File: src/rtl/serial_sub_pkg.sv
// serial_sub_pkg: shared constants for the bit-serial subtractor.
// This package holds the FSM state encoding and a constant-foldable clog2.
package serial_sub_pkg;

    localparam logic [1:0] ST_IDLE = 2'd0;
    localparam logic [1:0] ST_RUN  = 2'd1;
    localparam logic [1:0] ST_DONE = 2'd2;

    // Bit-counter width. Never returns less than 1, so a counter always exists.
    function automatic int clog2(input int value);
        int r;
        r = 0;
        while ((1 << r) < value) r++;
        if (r < 1) r = 1;
        return r;
    endfunction

endpackage

File: src/rtl/full_subtractor.sv
// full_subtractor: a 1-bit combinational cell that computes x - y - bi.
// It is the inverse counterpart of the full adder.
module full_subtractor (
    input  logic x,
    input  logic y,
    input  logic bi,
    output logic d,
    output logic bo
);

    // Difference bit and borrow out of one bit position
    assign d  = x ^ y ^ bi;
    assign bo = (~x & y) | (~(x ^ y) & bi);

endmodule

File: src/rtl/serial_subtractor.sv
// serial_subtractor: an LSB-first bit-serial subtractor built from one
// full_subtractor cell and a registered borrow.
// Optional macro: SERIAL_SUB_OVF_EN adds the signed-overflow output ovf.
//
// Handshake: a start seen on a rising edge while the FSM is in IDLE is
// accepted, and a, b and bin are captured on that edge. busy is high for
// the WIDTH cycles of RUN. done pulses for exactly one cycle, and during that
// cycle diff/bout are valid. start is ignored while busy or done. diff and
// bout hold their values until the next accepted start.
module serial_subtractor
    import serial_sub_pkg::*;
#(
    parameter int WIDTH = 8
) (
    input  logic             clk,
    input  logic             rst,
    input  logic             start,
    input  logic [WIDTH-1:0] a,
    input  logic [WIDTH-1:0] b,
    input  logic             bin,
    output logic             busy,
    output logic             done,
    output logic [WIDTH-1:0] diff,
    output logic             bout
`ifdef SERIAL_SUB_OVF_EN
    ,
    output logic             ovf
`endif
);

    localparam int CW = clog2(WIDTH);
    localparam logic [CW-1:0] LAST = CW'(WIDTH - 1);

    // state is kept as a plainly named register so it can be probed directly.
    logic [1:0]       state;
    logic [1:0]       state_next;
    logic [WIDTH-1:0] a_sr;
    logic [WIDTH-1:0] b_sr;
    logic [CW-1:0]    cnt;
    logic             borrow;
    logic             cell_d;
    logic             cell_bo;
    logic             last_bit;

    assign last_bit = (cnt == LAST);

    full_subtractor u_cell (
        .x  (a_sr[0]),
        .y  (b_sr[0]),
        .bi (borrow),
        .d  (cell_d),
        .bo (cell_bo)
    );

    // FSM state register; reset wins over everything
    always_ff @(posedge clk) begin
        if (rst) state <= ST_IDLE;
        else     state <= state_next;
    end

    // Next-state logic: IDLE -> RUN on start, RUN -> DONE on last bit, DONE -> IDLE
    always_comb begin
        state_next = state;
        case (state)
            ST_IDLE: if (start)    state_next = ST_RUN;
            ST_RUN:  if (last_bit) state_next = ST_DONE;
            ST_DONE:               state_next = ST_IDLE;
            default:               state_next = ST_IDLE;
        endcase
    end

    // Status outputs decoded from registered state only
    always_comb begin
        busy = (state == ST_RUN);
        done = (state == ST_DONE);
    end

    // Datapath: capture on start, then one bit per cycle while in RUN
    always_ff @(posedge clk) begin
        if (rst) begin
            a_sr   <= '0;
            b_sr   <= '0;
            cnt    <= '0;
            borrow <= 1'b0;
            diff   <= '0;
            bout   <= 1'b0;
`ifdef SERIAL_SUB_OVF_EN
            ovf    <= 1'b0;
`endif
        end else if (state == ST_IDLE && start) begin
            a_sr   <= a;
            b_sr   <= b;
            borrow <= bin;
            cnt    <= '0;
            diff   <= '0;
        end else if (state == ST_RUN) begin
            a_sr   <= {1'b0, a_sr[WIDTH-1:1]};
            b_sr   <= {1'b0, b_sr[WIDTH-1:1]};
            diff   <= {cell_d, diff[WIDTH-1:1]};
            borrow <= cell_bo;
            cnt    <= cnt + CW'(1);
            if (last_bit) begin
                bout <= cell_bo;
`ifdef SERIAL_SUB_OVF_EN
                // On the final bit, the shifters present the captured operand MSBs
                ovf  <= (a_sr[0] != b_sr[0]) && (cell_d != a_sr[0]);
`endif
            end
        end
    end

endmodule

File: config.mk
export PLATFORM = asap7
export DESIGN_NAME = serial_subtractor
export DESIGN_NICKNAME = d
export VERILOG_FILES = /design/src/rtl/serial_sub_pkg.sv /design/src/rtl/full_subtractor.sv /design/src/rtl/serial_subtractor.sv
export SDC_FILE = /design/constraint.sdc
export NUM_CORES = 1
export LEC_CHECK = 0
export ABC_AREA = 1
export ABC_CLOCK_PERIOD_IN_PS = 210
export BUFFER_PORTS_ARGS = -buffer_cell BUFx2_ASAP7_75t_R
export CAP_MARGIN = 0
export CORE_ASPECT_RATIO = 1.25
export CORE_MARGIN = 1.5
export CORE_UTILIZATION = 35
export CORNER = BC
export CTS_CLUSTER_SIZE = 8
export DETAILED_ROUTE_END_ITERATION = 10
export GPL_TIMING_DRIVEN = 0
export PLACE_DENSITY_LB_ADDON = 0.3
export SETUP_SLACK_MARGIN = 2.0
export SLEW_MARGIN = 20
export SYNTH_ARGS = -nofsm -noshare
export SYNTH_HDL_FRONTEND = slang
export SYNTH_SLANG_ARGS = --single-unit
File: constraint.sdc
# times in ps, capacitances in fF
create_clock -name clk -period 210 [get_ports clk]
set_clock_uncertainty 20 [all_clocks]
set_input_delay 42 -clock clk [delete_from_list [all_inputs] [get_ports clk]]
set_output_delay 42 -clock clk [all_outputs]
set_load 1 [all_outputs]
File: asap7_excerpts/config.mk
# From asap7/config.mk (excerpt)
# A value set with ?= is a default, which the design's own settings replace.
export DONT_USE_CELLS          = *x1p*_ASAP7* *xp*_ASAP7*
export DONT_USE_CELLS          += SDF* ICG*
export PLACE_DENSITY ?= 0.60
export MIN_ROUTING_LAYER       ?= M2
export MIN_CLK_ROUTING_LAYER   ?= M4
export MAX_ROUTING_LAYER       ?= M7
File: asap7_excerpts/tech.lef
# From asap7/lef/asap7_tech_1x_201209.lef (excerpt)
LAYER M1
  TYPE ROUTING ;
  DIRECTION VERTICAL ;
  PITCH 0.036 ;
  WIDTH 0.018 ;
END M1
LAYER M2
  TYPE ROUTING ;
  DIRECTION HORIZONTAL ;
  WIDTH 0.018 ;
  PITCH 0.045 0.036 ;
END M2
LAYER M3
  TYPE ROUTING ;
  DIRECTION VERTICAL ;
  PITCH 0.036 ;
  WIDTH 0.018 ;
END M3
LAYER M4
  TYPE ROUTING ;
  DIRECTION HORIZONTAL ;
  PITCH 0.048 ;
  WIDTH 0.024 ;
END M4
LAYER M5
  TYPE ROUTING ;
  DIRECTION VERTICAL ;
  PITCH 0.048 ;
  WIDTH 0.024 ;
END M5
LAYER M6
  TYPE ROUTING ;
  DIRECTION HORIZONTAL ;
  PITCH 0.064 ;
  WIDTH 0.032 ;
END M6
LAYER M7
  TYPE ROUTING ;
  DIRECTION VERTICAL ;
  PITCH 0.064 ;
  WIDTH 0.032 ;
  TYPE ROUTING ;
  DIRECTION VERTICAL ;
END M7
# From asap7/lef/asap7sc7p5t_28_R_1x_220121a.lef (excerpt)
SITE asap7sc7p5t
  CLASS CORE ;
  SIZE 0.054 BY 0.270 ;
END asap7sc7p5t
File: asap7_excerpts/setRC.tcl
# From asap7/setRC.tcl (excerpt)
# kohm/um and fF/um, for estimates until the routed wires are extracted.
set_layer_rc -layer M2 -resistance 4.62311E-02 -capacitance 1.84542E-01
set_layer_rc -layer M3 -resistance 3.63251E-02 -capacitance 1.53955E-01
set_layer_rc -layer M4 -resistance 2.03083E-02 -capacitance 1.89434E-01
set_layer_rc -layer M5 -resistance 1.93005E-02 -capacitance 1.71593E-01
set_layer_rc -layer M6 -resistance 1.18619E-02 -capacitance 1.76146E-01
set_layer_rc -layer M7 -resistance 1.25311E-02 -capacitance 1.47030E-01
set_wire_rc -signal -resistance 3.23151E-02 -capacitance 1.73323E-01
set_wire_rc -clock -resistance 5.13971E-02 -capacitance 1.44549E-01
File: asap7_excerpts/cells.lib
/* Parts of the Liberty data used for synthesis and timing (excerpt, values as in the source).
   Cells: for some kinds of gate, the type with the most total area after synthesis (run 1). Some
   cells of the worst setup path after synthesis (run 1) are included. Some of that path's arcs have
   their delay table, with only the index points near the path's slews and loads. All files have the
   units and conditions of the first. Everything else is left out. */
/* asap7/lib/NLDM/asap7sc7p5t_AO_RVT_FF_nldm_211120.lib.gz */
library (asap7sc7p5t_AO_RVT_FF_nldm_211120) {
  delay_model : table_lookup;
  capacitive_load_unit (1,ff);
  leakage_power_unit : "1pW";
  time_unit : "1ps";
  voltage_unit : "1V";
  input_threshold_pct_fall : 50;
  input_threshold_pct_rise : 50;
  nom_temperature : 0;
  nom_voltage : 0.77;
  output_threshold_pct_fall : 50;
  output_threshold_pct_rise : 50;
  slew_lower_threshold_pct_fall : 10;
  slew_lower_threshold_pct_rise : 10;
  slew_upper_threshold_pct_fall : 90;
  slew_upper_threshold_pct_rise : 90;
  operating_conditions (PVT_0P77V_0C) {
    process : 1;
    temperature : 0;
    voltage : 0.77;
  }
  lu_table_template (delay_template_7x7_x1) {
    variable_1 : input_net_transition;
    variable_2 : total_output_net_capacitance;
  }
  cell (AOI21x1_ASAP7_75t_R) {
    area : 0.11664;
    leakage_power () {
      value : 80.7926;
    }
    pin (Y) {
      direction : output;
      function : "(!A1 * !B) + (!A2 * !B)";
      timing () {
        related_pin : "A1";
        timing_sense : negative_unate;
        timing_type : combinational;
        cell_rise (delay_template_7x7_x1) {
          index_1 ("10, 20");
          index_2 ("0.36, 0.72");
          values ( \
            "6.90835, 8.06032", \
            "8.19471, 9.52115" \
          );
        }
      }
    }
    pin (A1) {
      direction : input;
      capacitance : 1.23979;
      rise_capacitance : 1.22328;
      fall_capacitance : 1.23979;
    }
    pin (A2) {
      direction : input;
      capacitance : 1.08977;
      rise_capacitance : 1.08884;
      fall_capacitance : 1.08977;
    }
    pin (B) {
      direction : input;
      capacitance : 1.24162;
      rise_capacitance : 1.24162;
      fall_capacitance : 1.23913;
    }
  }
}
/* asap7/lib/NLDM/asap7sc7p5t_INVBUF_RVT_FF_nldm_220122.lib.gz */
library (asap7sc7p5t_INVBUF_RVT_FF_nldm_211120) {
  lu_table_template (delay_template_7x7_x1) {
    variable_1 : input_net_transition;
    variable_2 : total_output_net_capacitance;
  }
  cell (BUFx12f_ASAP7_75t_R) {
    area : 0.26244;
    pin (Y) {
      direction : output;
      function : "A";
      timing () {
        related_pin : "A";
        timing_sense : positive_unate;
        timing_type : combinational;
        cell_rise (delay_template_7x7_x1) {
          index_1 ("10, 20");
          index_2 ("5.76, 11.52");
          values ( \
            "13.2901, 15.1454", \
            "15.7783, 17.655" \
          );
        }
      }
    }
    pin (A) {
      direction : input;
      capacitance : 2.60175;
      rise_capacitance : 2.60175;
      fall_capacitance : 2.59691;
    }
  }
  cell (INVx6_ASAP7_75t_R) {
    area : 0.11664;
    pin (Y) {
      direction : output;
      function : "!A";
      timing () {
        related_pin : "A";
        timing_sense : negative_unate;
        timing_type : combinational;
        cell_rise (delay_template_7x7_x1) {
          index_1 ("40, 80");
          index_2 ("5.76, 11.52");
          values ( \
            "12.6889, 17.5425", \
            "16.9964, 23.512" \
          );
        }
      }
    }
    pin (A) {
      direction : input;
      capacitance : 3.86653;
      rise_capacitance : 3.86653;
      fall_capacitance : 3.86425;
    }
  }
}
/* asap7/lib/NLDM/asap7sc7p5t_OA_RVT_FF_nldm_211120.lib.gz */
library (asap7sc7p5t_OA_RVT_FF_nldm_211120) {
  cell (OAI21x1_ASAP7_75t_R) {
    area : 0.11664;
    leakage_power () {
      value : 91.5746;
    }
    pin (Y) {
      direction : output;
      function : "(!A1 * !A2) + (!B)";
    }
    pin (A1) {
      direction : input;
      capacitance : 1.23921;
      rise_capacitance : 1.23921;
      fall_capacitance : 1.22492;
    }
    pin (A2) {
      direction : input;
      capacitance : 1.07892;
      rise_capacitance : 1.07761;
      fall_capacitance : 1.07892;
    }
    pin (B) {
      direction : input;
      capacitance : 1.37889;
      rise_capacitance : 1.37827;
      fall_capacitance : 1.37889;
    }
  }
}
/* asap7/lib/NLDM/asap7sc7p5t_SIMPLE_RVT_FF_nldm_211120.lib.gz */
library (asap7sc7p5t_SIMPLE_RVT_FF_nldm_250407) {
  lu_table_template (delay_template_7x7) {
    variable_1 : input_net_transition;
    variable_2 : total_output_net_capacitance;
  }
  cell (NAND2x1_ASAP7_75t_R) {
    area : 0.08748;
    cell_leakage_power : 73.0228;
    leakage_power () {
      value : 73.0228;
    }
    pin (Y) {
      direction : output;
      function : "(!A) + (!B)";
      timing () {
        related_pin : "B";
        timing_sense : negative_unate;
        timing_type : combinational;
        cell_fall (delay_template_7x7) {
          index_1 ("5, 10, 20");
          index_2 ("0.72, 1.44, 2.88");
          values ( \
            "5.07962, 6.60964, 9.56679", \
            "6.2146, 8.04685, 11.0664", \
            "7.52647, 9.95867, 13.8238" \
          );
        }
      }
    }
    pin (A) {
      direction : input;
      capacitance : 1.07898;
      rise_capacitance : 1.07898;
      fall_capacitance : 1.04531;
    }
    pin (B) {
      direction : input;
      capacitance : 1.08055;
      rise_capacitance : 1.07894;
      fall_capacitance : 1.08055;
    }
  }
  cell (NAND2x2_ASAP7_75t_R) {
    area : 0.1458;
    pin (Y) {
      direction : output;
      function : "(!A) + (!B)";
      timing () {
        related_pin : "B";
        timing_sense : negative_unate;
        timing_type : combinational;
        cell_rise (delay_template_7x7) {
          index_1 ("40, 80");
          index_2 ("2.88, 5.76");
          values ( \
            "17.103, 22.9483", \
            "23.1983, 30.8732" \
          );
        }
      }
    }
    pin (A) {
      direction : input;
      capacitance : 2.09909;
      rise_capacitance : 2.09909;
      fall_capacitance : 2.03619;
    }
    pin (B) {
      direction : input;
      capacitance : 2.22176;
      rise_capacitance : 2.21795;
      fall_capacitance : 2.22176;
    }
  }
  cell (NOR2x2_ASAP7_75t_R) {
    area : 0.1458;
    pin (Y) {
      direction : output;
      function : "(!A * !B)";
      timing () {
        related_pin : "B";
        timing_sense : negative_unate;
        timing_type : combinational;
        cell_fall (delay_template_7x7) {
          index_1 ("20, 40, 80");
          index_2 ("11.52, 23.04");
          values ( \
            "22.679, 36.2024", \
            "28.7236, 42.6161", \
            "37.358, 54.6758" \
          );
        }
      }
    }
    pin (A) {
      direction : input;
      capacitance : 2.10831;
      rise_capacitance : 2.03878;
      fall_capacitance : 2.10831;
    }
    pin (B) {
      direction : input;
      capacitance : 2.22658;
      rise_capacitance : 2.22658;
      fall_capacitance : 2.22236;
    }
  }
}
/* asap7/lib/NLDM/asap7sc7p5t_SEQ_RVT_FF_nldm_220123.lib */
library (asap7sc7p5t_SEQ_RVT_FF_nldm_220123) {
  lu_table_template (delay_template_7x7) {
    variable_1 : input_net_transition;
    variable_2 : total_output_net_capacitance;
  }
  cell (DFFHQNx1_ASAP7_75t_R) {
    area : 0.2916;
    leakage_power () {
      value : 150.698;
    }
    pin (QN) {
      direction : output;
      function : "IQN";
      timing () {
        related_pin : "CLK";
        timing_sense : non_unate;
        timing_type : rising_edge;
        cell_fall (delay_template_7x7) {
          index_1 ("5, 10");
          index_2 ("5.76, 11.52");
          values ( \
            "50.4255, 65.2031", \
            "51.954, 66.7169" \
          );
        }
      }
    }
    pin (CLK) {
      direction : input;
      capacitance : 0.52201;
      rise_capacitance : 0.517449;
      fall_capacitance : 0.52201;
    }
    pin (D) {
      direction : input;
      capacitance : 0.62135;
      rise_capacitance : 0.62135;
      fall_capacitance : 0.619256;
    }
    ff (IQN,IQNN) {
      clocked_on : "CLK";
      next_state : "!D";
    }
  }
}
== Cells and area after synthesis (run 1), for the excerpt's cell types ==
{| class="wikitable"
|+ Instances and area
! cell type !! count !! area (um^2)
|-
| DFFHQNx1 || 31 || 9.040
|-
| AOI21x1 || 35 || 4.082
|-
| OAI21x1 || 18 || 2.100
|-
| NAND2x1 || 22 || 1.925
|-
| NOR2x2 || 2 || 0.292
|-
| BUFx12f || 1 || 0.262
|-
| NAND2x2 || 1 || 0.146
|-
| INVx6 || 1 || 0.117
|-
| other types (14) || 80 || 6.211
|-
| total || 191 || 24.174
|}

== Cell delays on the worst setup path before layout (run 1) ==
OpenSTA, ideal clock, no wires.

* Path kind: register to register
* Launch clock arrival: 0.0 ps

{| class="wikitable"
|+ Arcs
! cell type !! timing arc !! transitions !! input slew (ps) !! fanout !! load capacitance (fF) !! cell delay (ps)
|-
| DFFHQNx1 || CLK->QN || rise->fall || 0.0 || 4 || 6.89 || 51.8
|-
| NAND2x2 || B->Y || fall->rise || 43.4 || 2 || 3.30 || 18.5
|-
| NOR2x2 || B->Y || rise->fall || 21.4 || 10 || 13.67 || 25.6
|-
| INVx6 || A->Y || fall->rise || 40.8 || 6 || 8.00 || 14.7
|-
| BUFx12f || A->Y || rise->rise || 17.9 || 10 || 10.79 || 16.9
|-
| NAND2x1 || B->Y || rise->fall || 10.2 || 1 || 1.24 || 7.6
|-
| AOI21x1 || A1->Y || fall->rise || 10.2 || 1 || 0.62 || 7.8
|}

* Arrival time: 142.8 ps
* Required time: 175.0 ps
* Setup slack: 32.2 ps

==> run_results.csv, run 1 <==
group,metric,value,unit
run_status,outcome,"completed",
clocking,clock_latency,38,ps
critical_path,crit_buf_inv,2,
synth,async_reset_ff_share,0,%
placed_design,place.port_buffers,29,
synth,syn_inst,191,
critical_path,required,148,ps
power,ir_drop,3.49,mV
cells_and_area,multi_input_area,12.4,um2
synth,synth_fp_nets,212,
routing,drc,0,
sta,finalHoldViolations,0,
synth,synth_seq_cells,31,
floorplanning,die_y,12.3,um
routing,drt_first_pass_iters,2,
run,cap_violations,0,
synth,ys.flop_type,"DFFHQNx1",
sta,maxSlewHeadroom,75.6,%
sta,report.final.slew_viol_count,0,
critical_path,rr_worst_depth,7,
critical_path,end_kind,"output pin",
critical_path,slowest_delay,53,ps
grt,grt_usage,4.27,%
cells_and_area,utilization,46.9,%
clocking,clkTransAtPathRegs,21,ps
grt,grt_pass1_vias,1682,
grt,grt_start_max_net_pins,13,
sta,fin_crit,201,ps
cells_and_area,seqCellArea,9.07,um2
grt,grt_pass1_wl,716,um
sta,setup_viol,0,
routing,routed_wl,416,um
sta,worst_slew_pin_slew,78.0,ps
floorplanning,fp-row-count,33,
cells_and_area,fillers,372,
placed_design,hpwl,309,um
cells_and_area,syn_to_final_growth,28.0,%
sta,fmax,4980,MHz
power,p_leak,17.4,nW
critical_path,start_kind,"flip-flop",
synth,post-synth-top-count-cell,"AOI21x1",
critical_path,path_cells,"INVx2 -> NOR2x1 -> BUFx2",
floorplanning,ios,31,
routing,post_drt_via_cell_ratio,5.23,
sta,setup_slack,9.24,ps
routing,vias,1663,
synth,ys_warn_count,1,
synth,seq_area_frac_synth,37.4,%
power,powerDensity,17100,nW/um2
synth,synth_largest_area_cell,"DFFHQNx1",
synth,netlist_area,24.2,um2
routing,detail-route-antenna-nets,0,
synth,synthTopCellsByArea,"DFFHQNx1, AOI21x1, OAI21x1",
synth,synth_common_cells,"AOI21x1, DFFHQNx1, INVx1, NAND2x1, OAI21x1",
floorplanning,die_width,10.4,um
sta,rsz0062_at_grt,"no",
synth,syn_area_per_cell,0.127,um2
critical_path,path_delay_family,"flip-flops",
routing,wl_m2,181,um
floorplanning,dieArea,128,um2
placed_design,gp_congestion,0.507,
clocking,clk_path_buf_depth,2,
synth,yosysTopAreaCellShare,37.4,%
floorplanning,coreArea,65.9,um2
critical_path,crit_arrival,139,ps
grt,grt-ovfl-total,0,
power,total_power,0.528,mW
synth,synth_cell_types,22,
routing,drtIter0Drc,27,
clocking,cts_tree,"built",
clocking,htreeDepth,2,
worst_hold_path,hold_class,"in -> reg",
critical_path,critPathKind,"reg -> out",
floorplanning,initial_core_util,36.7,%
cells_and_area,drive_gt1_share,36.1,%
clocking,cts.sinks,31,
critical_path,critical-path-slowest-cell,"DFFHQNx2",
worst_hold_path,hold_path_depth,3,
cells_and_area,diodes,0,
routing,drt-wirelength-per-cell,1.31,um
clocking,cts_inserted_buffers,5,
routing,wl_m4,23,um
critical_path,cp_max_fo,11,
routing,wl_m3,194,um
placed_design,post-place-ws,11.4,ps
sta,fin_setup_tns,0,ps
clocking,cts_root_buf,"BUFx2",
sta,min_period_over_period,95.6,%
cells_and_area,nets,272,
critical_path,worst-path-stages,3,
==> area by class of cell <==
class                      instances  area share, %
multi-input combinational        116           40.0
sequential                        31           29.3
timing repair buffer              55           13.3
tap                               66           6.22
inverter                          35           5.42
buffer                             7           3.16
clock buffer                       7           2.31
clock inverter                     1          0.236
==> kinds of logic after synthesis <==
group / after synthesis / share of synthesized area (%)
simple gates: 50 / 19.4
fa+ha+maj: 1 / 0.844
flops: 31 / 37.4
compound gates: 65 / 30.9
buf+inv: 44 / 11.4
==> worst register-to-register path, delay by kind of cell, from the launching register on <==
| family | cells | stage delay (ps) |
|---|---|---|
| AOI/OAI and AO/OA | 1 | 7 |
| buffers and inverters | 3 | 69 |
| DFF | 1 | 47 |
| and+or+nand+nor | 3 | 56 |
==> what timing repair did <==
item | 4_1_cts | 5_1_grt
endpoints found under the setup margin | 2 | 1
hold endpoints to repair | 18 | 0
setup buffers | 4 | 4
hold buffers | 18 | 0
gates resized for setup | 4 | 0
==> path summary, 6_finish.rpt <==
| check | start | endpoint | slack, ps |
|---|---|---|---|
| min reg2reg | bout | bout | 25 |
| max reg2reg | state[1] | b_sr[7] | 13 |
| min | rst | a_sr[7] | 6 |
| max | state[0] | done | 9 |
==> cells in the final DEF, fill, tap and decap left out, drive strengths merged <==
cell type / n
NAND2: 23
DFFHQN: 31
BUF: 69
AND3: 10
INV: 36
OA21: 11
OAI21: 18
NOR3: 1
NAND3: 1
AOI21: 35
FA: 1
AOI211: 1
NOR2: 15
==> flip-flops by register name, indices dropped and copies added, names as in the netlist <==
signal  cells
a_sr        8
b_sr        8
diff        8
cnt         3
state       2
borrow      1
bout        1
==> stage by stage <==
step | instances | hold slack [ps] | instance area, um2
after CTS | 314 | 5.04 | 30.6
after detailed placement | 286 | 25.0 | 28.2
after global routing | 318 | 4.60 | 30.9
final | 318 | 5.70 | 30.9
after global placement | 286 | 24.4 | 28.2
after floorplan | 191 | 24.5 | 24.2
==> routing by layer <==
metal,global-route usage (%),part of all wire (%),vias to the layer above
M1,-,-,724
M2,9.45,44,875
M3,8.03,47,48
M4,1.68,5.5,16
M5,1.75,3.8,0
M6,0,0,0
M7,0,0,-
==> where the power goes <==
group / switching (mW) / total, mW / internal [mW]
clock: 0.0814 / 0.159 / 0.0779
sequential: 0.00588 / 0.244 / 0.238
combinational: 0.0741 / 0.125 / 0.0514
total: 0.161 / 0.528 / 0.367
Note: power is estimated with default switching activity, not from simulation.
==> run 2: changes to the inputs <==
--- a/config.mk
+++ b/config.mk
@@ -16,7 +16,7 @@
 export CTS_CLUSTER_SIZE = 8
 export DETAILED_ROUTE_END_ITERATION = 10
 export GPL_TIMING_DRIVEN = 0
-export PLACE_DENSITY_LB_ADDON = 0.3
+export PLACE_DENSITY = 0.64
 export SETUP_SLACK_MARGIN = 2.0
 export SLEW_MARGIN = 20
 export SYNTH_ARGS = -nofsm -noshare
==> run 2 against run 1 <==
  * Fmax grew 0.96%
  * Wire length shrank 0.24%
  * Core utilization shrank 0.11 points
  * Register-to-register slack lost 2 ps
  * Critical path depth grew 4
  * Sequential share of layout area grew 0.069 points
  * Non-clock buffer count is the same
  * Die area is the same
  * Clock power shrank 6%
  * Largest cell class unchanged
==> run_results.csv, run 2 (synthesis gave the netlist of run 1 again) <==
group,metric,value,unit
placed_design,place.port_buffers,29,
sta,fin_setup_tns,0,ps
critical_path,crit_arrival,215,ps
sta,maxSlewHeadroom,76.0,%
power,combPwrFrac,24.2,%
floorplanning,initial_core_util,36.7,%
sta,worst_slew_pin_slew,76.7,ps
sta,fin_crit,199,ps
power,total_power,0.519,mW
floorplanning,fp-row-count,33,
sta,fmax,5030,MHz
routing,post_drt_via_cell_ratio,5.18,
critical_path,end_kind,"flip-flop",
placed_design,hpwl,318,um
clocking,clkTransAtPathRegs,19,ps
cells_and_area,nets,272,
routing,drtIter0Drc,26,
worst_hold_path,hold_class,"in -> reg",
grt,grt_start_max_net_pins,13,
cells_and_area,syn_to_final_growth,27.7,%
floorplanning,dieArea,128,um2
grt,grt_pass1_vias,1628,
clocking,clk_path_buf_depth,2,
routing,drt-wirelength-per-cell,1.31,um
floorplanning,ios,31,
clocking,htreeDepth,2,
clocking,cts_root_buf,"BUFx2",
power,p_int,0.365,mW
grt,grt-ovfl-total,0,
clocking,cts.sinks,31,
cells_and_area,layout_common_cells,"BUFx2, AOI21x1, INVx1, DFFHQNx1, NAND2x1",
sta,min_period_over_period,94.7,%
floorplanning,die_y,12.3,um
sta,finalHoldViolations,0,
critical_path,required,226,ps
sta,rsz0062_at_grt,"no",
run_status,outcome,"completed",
power,p_sw_share,29.7,%
cells_and_area,fillers,370,
floorplanning,die_width,10.4,um
critical_path,start_kind,"flip-flop",
critical_path,cp_max_fo,12,
run,cap_violations,0,
routing,detail-route-antenna-nets,0,
power,powerDensity,16800,nW/um2
critical_path,critPathKind,"reg -> reg",
clocking,cts_tree,"built",
cells_and_area,diodes,0,
routing,drc,0,
grt,grt_usage,4.29,%
power,ir_drop,4.36,mV
placed_design,gp_congestion,0.491,
sta,report.final.slew_viol_count,0,
power,p_switching,0.154,mW
routing,routed_wl,415,um
power,p_leak,17.3,nW
cells_and_area,drive_gt1_share,35.9,%
cells_and_area,reg_top3,"a_sr x8, b_sr x8, diff x8",
sta,setup_viol,0,
routing,drt_first_pass_iters,2,
routing,vias,1641,
clocking,cts_inserted_buffers,5,
cells_and_area,layout_commonest_cell,"BUFx2",
power,seqPwrFrac,47.0,%
power,clock_power_share,28.8,%
grt,grt_pass1_wl,715,um
floorplanning,coreArea,65.9,um2
clocking,clock_latency,37,ps
## run 2: power groups by stage
stage / clock network, mW / logic (mW) / registers, mW
6_report: 0.149 / 0.126 / 0.244
5_1_grt: 0.160 / 0.132 / 0.244
3_3_place_gp: 0 / 0.113 / 0.253
2_1_floorplan: 0 / 0.0940 / 0.252
4_1_cts: 0.154 / 0.122 / 0.244
3_5_place_dp: 0 / 0.113 / 0.253
## run 2: final cells by class
| cell class | instances | area, um2 | area share [%] |
|---|---|---|---|
| multi-input combinational | 116 | 12.4 | 40.1 |
| inverter | 35 | 1.68 | 5.43 |
| sequential | 31 | 9.07 | 29.4 |
| timing repair buffer | 55 | 4.13 | 13.4 |
| clock buffer | 7 | 0.714 | 2.31 |
| buffer | 7 | 0.977 | 3.16 |
| tap | 66 | 1.92 | 6.24 |
## run 2: timing repair
action,in CTS,in global routing
hold buffers,18,0
endpoints found under the setup margin,2,1
gates resized for setup,3,1
setup buffers,3,5
endpoints found under the hold margin,18,0
## run 2: per-layer routing
| layer | GRT usage [%] | wire length (um) | share of wire [%] | vias up |
|---|---|---|---|---|
| M4 | 1.96 | 34 | 8.2 | 18 |
| M6 | 0 | 0 | 0 | 0 |
| M5 | 1.84 | 20 | 4.8 | 0 |
| M7 | 0 | 0 | 0 | - |
| M2 | 9.00 | 167 | 40 | 838 |
| M3 | 8.20 | 193 | 47 | 62 |
| M1 | - | - | - | 723 |
## run 2: metrics by stage
step / setup WS [ps] / cells / instance area [um2] / hold slack (ps) / utilization [%]
after floorplan: 32.2 / 191 / 24.2 / 24.5 / -
after global placement: 12.0 / 286 / 28.2 / 24.5 / 42.8
after detailed placement: 10.5 / 286 / 28.2 / 24.4 / 42.8
after CTS: 3.95 / 312 / 30.4 / 6.29 / 46.1
after global routing: 5.99 / 317 / 30.9 / 6.41 / 46.8
final: 11.1 / 317 / 30.9 / 7.45 / 46.8
## run 2: worst max-delay path: stages, from the launching register on
cell and delay [ps]:
DFFHQNx2 46, BUFx3 25, NAND2x2 16, NOR2x2 26
BUFx4f 29, NAND2x1 12, AOI21x1 7, BUFx2 14
## run 2: final timing paths
path	start	end	slack, ps	cells past startpoint
worst min register to register	bout	bout	24	3
worst max-delay path	state[1]	b_sr[7]	11	7
worst max register to register	state[1]	b_sr[7]	11	7
worst min-delay path	rst	a_sr[7]	7	3
==> run 3: changes to the inputs <==
--- a/config.mk
+++ b/config.mk
@@ -15,7 +15,6 @@
 export CORNER = BC
 export CTS_CLUSTER_SIZE = 8
 export DETAILED_ROUTE_END_ITERATION = 10
-export GPL_TIMING_DRIVEN = 0
 export PLACE_DENSITY = 0.64
 export SETUP_SLACK_MARGIN = 2.0
 export SLEW_MARGIN = 20
==> run 3 against run 2 <==
  * Total power shrank 1.2%
  * Critical path depth shrank 4
  * Via count grew 0.18%
  * Worst setup slack lost 4.7 ps
  * Count of clock-buffer cells in the layout is the same
  * Cell area shrank 2.2%
  * Combinational power shrank 6%
  * Worst hold slack gained 0.068 ps
  * Register-to-register slack lost 2 ps
  * Final cell count shrank 1.3%
  * Clock power is essentially flat
==> run_results.csv, run 3 (synthesis gave the netlist of run 1 again) <==
group,metric,value,unit
critical_path,cp_max_fo,11,
cells_and_area,drive_gt1_share,34.4,%
run_status,outcome,"completed",
floorplanning,ios,31,
cells_and_area,diodes,0,
routing,highest_layer,"M5",
critical_path,critPathKind,"reg -> out",
sta,finalHoldViolations,0,
power,powerDensity,17000,nW/um2
routing,detail-route-antenna-nets,0,
routing,drt_first_pass_iters,2,
sta,report.final.slew_viol_count,0,
cells_and_area,reg_top3,"a_sr x8, b_sr x8, diff x8",
critical_path,rr_worst_depth,8,
worst_hold_path,hold_path_depth,3,
cells_and_area,fillers,339,
floorplanning,fp-row-count,33,
critical_path,reg2reg_from,"state[0]",
sta,fin_crit,204,ps
worst_hold_path,min_from,"rst",
floorplanning,die_y,12.3,um
floorplanning,initial_core_util,36.7,%
clocking,cts_inserted_buffers,5,
cells_and_area,nets,268,
clocking,htreeDepth,2,
placed_design,place_area,27.9,um2
routing,vias,1644,
sta,hold_slack,7.52,ps
power,total_power,0.513,mW
worst_hold_path,hold_end,"b_sr[7]",
floorplanning,coreArea,65.9,um2
cells_and_area,postLayoutCellArea,30.2,um2
routing,wl_m2,180,um
critical_path,crit_arrival,142,ps
sta,setup_viol,0,
grt,grt_start_max_net_pins,18,
sta,maxSlewHeadroom,80.5,%
critical_path,end_kind,"output pin",
power,ir_drop,3.45,mV
sta,fmax,4910,MHz
critical_path,required,148,ps
floorplanning,die_width,10.4,um
placed_design,dp_cells,286,
floorplanning,dieArea,128,um2
routing,post_drt_via_cell_ratio,5.25,
clocking,clock_latency,37,ps
sta,fin_setup_tns,0,ps
cells_and_area,layout_commonest_cell,"BUFx2",
cells_and_area,final_cells,313,
worst_hold_path,hold_class,"in -> reg",
grt,grt_usage,4.07,%
sta,worst_slew_pin_slew,62.4,ps
routing,drc,0,
clocking,cts.sinks,31,
routing,wl_m4,28,um
sta,min_period_over_period,96.9,%
power,p_leak,16.6,nW
placed_design,hpwl,302,um
placed_design,place.port_buffers,30,
cells_and_area,syn_to_final_growth,24.8,%
routing,wl_m3,182,um
cells_and_area,layout_common_cells,"BUFx2, AOI21x1, INVx1, DFFHQNx1, NAND2x1",
routing,drt-wirelength-per-cell,1.30,um
critical_path,reg2reg_setup_slack,9,ps
run,cap_violations,0,
clocking,clkTransAtPathRegs,22,ps
clocking,cts_tree,"built",
placed_design,gp_congestion,0.498,
routing,drtIter0Drc,24,
grt,grt-ovfl-total,0,
clocking,clk_path_buf_depth,2,
routing,routed_wl,407,um
grt,grt_pass1_wl,682,um
critical_path,r2r-end,"a_sr[7]",
critical_path,start_kind,"flip-flop",
sta,rsz0062_at_grt,"yes",
clocking,cts_root_buf,"BUFx2",
grt,grt_pass1_vias,1580,
## run 3: cell types whose count changed in the layout (fill, tap and decap cells not counted), sizes merged
| cell | previous run | this run |
|---|---|---|
| BUF | 69 | 65 |
## run 3: report_power, final
part           total (mW)  internal [mW]  switching (mW)
Combinational       0.119         0.0456          0.0731
Clock               0.151         0.0755          0.0756
Sequential          0.243          0.238         0.00514
## run 3: worst max path at each step
stage                     endpoint      from  slack (ps)
after global placement     a_sr[5]     start          29
after floorplan             borrow  state[0]          32
final                         done  state[1]           6
after global routing          done  state[1]           1
after detailed placement   a_sr[5]     start          29
after CTS                     busy  state[1]           5
## run 3: per-layer routing
| layer | track usage (%) | vias up |
|---|---|---|
| M7 | 0 | - |
| M6 | 0 | 0 |
| M5 | 1.49 | 0 |
| M4 | 2.18 | 17 |
| M3 | 7.33 | 49 |
| M2 | 9.00 | 863 |
| M1 | - | 715 |
## run 3: metrics by stage
step,utilization [%],worst slack [ps]
6_report,45.8,6.44
5_1_grt,45.8,1.11
4_1_cts,45.8,5.37
3_5_place_dp,42.4,28.9
3_3_place_gp,42.4,28.7
2_1_floorplan,-,32.2
## run 3: timing repair
action	CTS	global route
hold buffers	18	0
setup endpoints to repair	1	1
endpoints found under the hold margin	18	0
setup buffers	2	0
resized for setup	1	1
pin swaps	0	0
## run 3: cell type report
class / count / area, um2 / share of cell area, %
Inverter: 35 / 1.68 / 5.56
Clock buffer: 7 / 0.714 / 2.37
Sequential cell: 31 / 9.05 / 30.0
Tap cell: 66 / 1.92 / 6.38
Multi-Input combinational cell: 116 / 12.4 / 41.0
Timing Repair Buffer: 58 / 4.43 / 14.7
## run 3: worst max-delay path, stage by stage (launching register included)
cell and delay (ps):
DFFHQNx1 51, BUFx3 26, NOR2x1 11, BUFx2 15
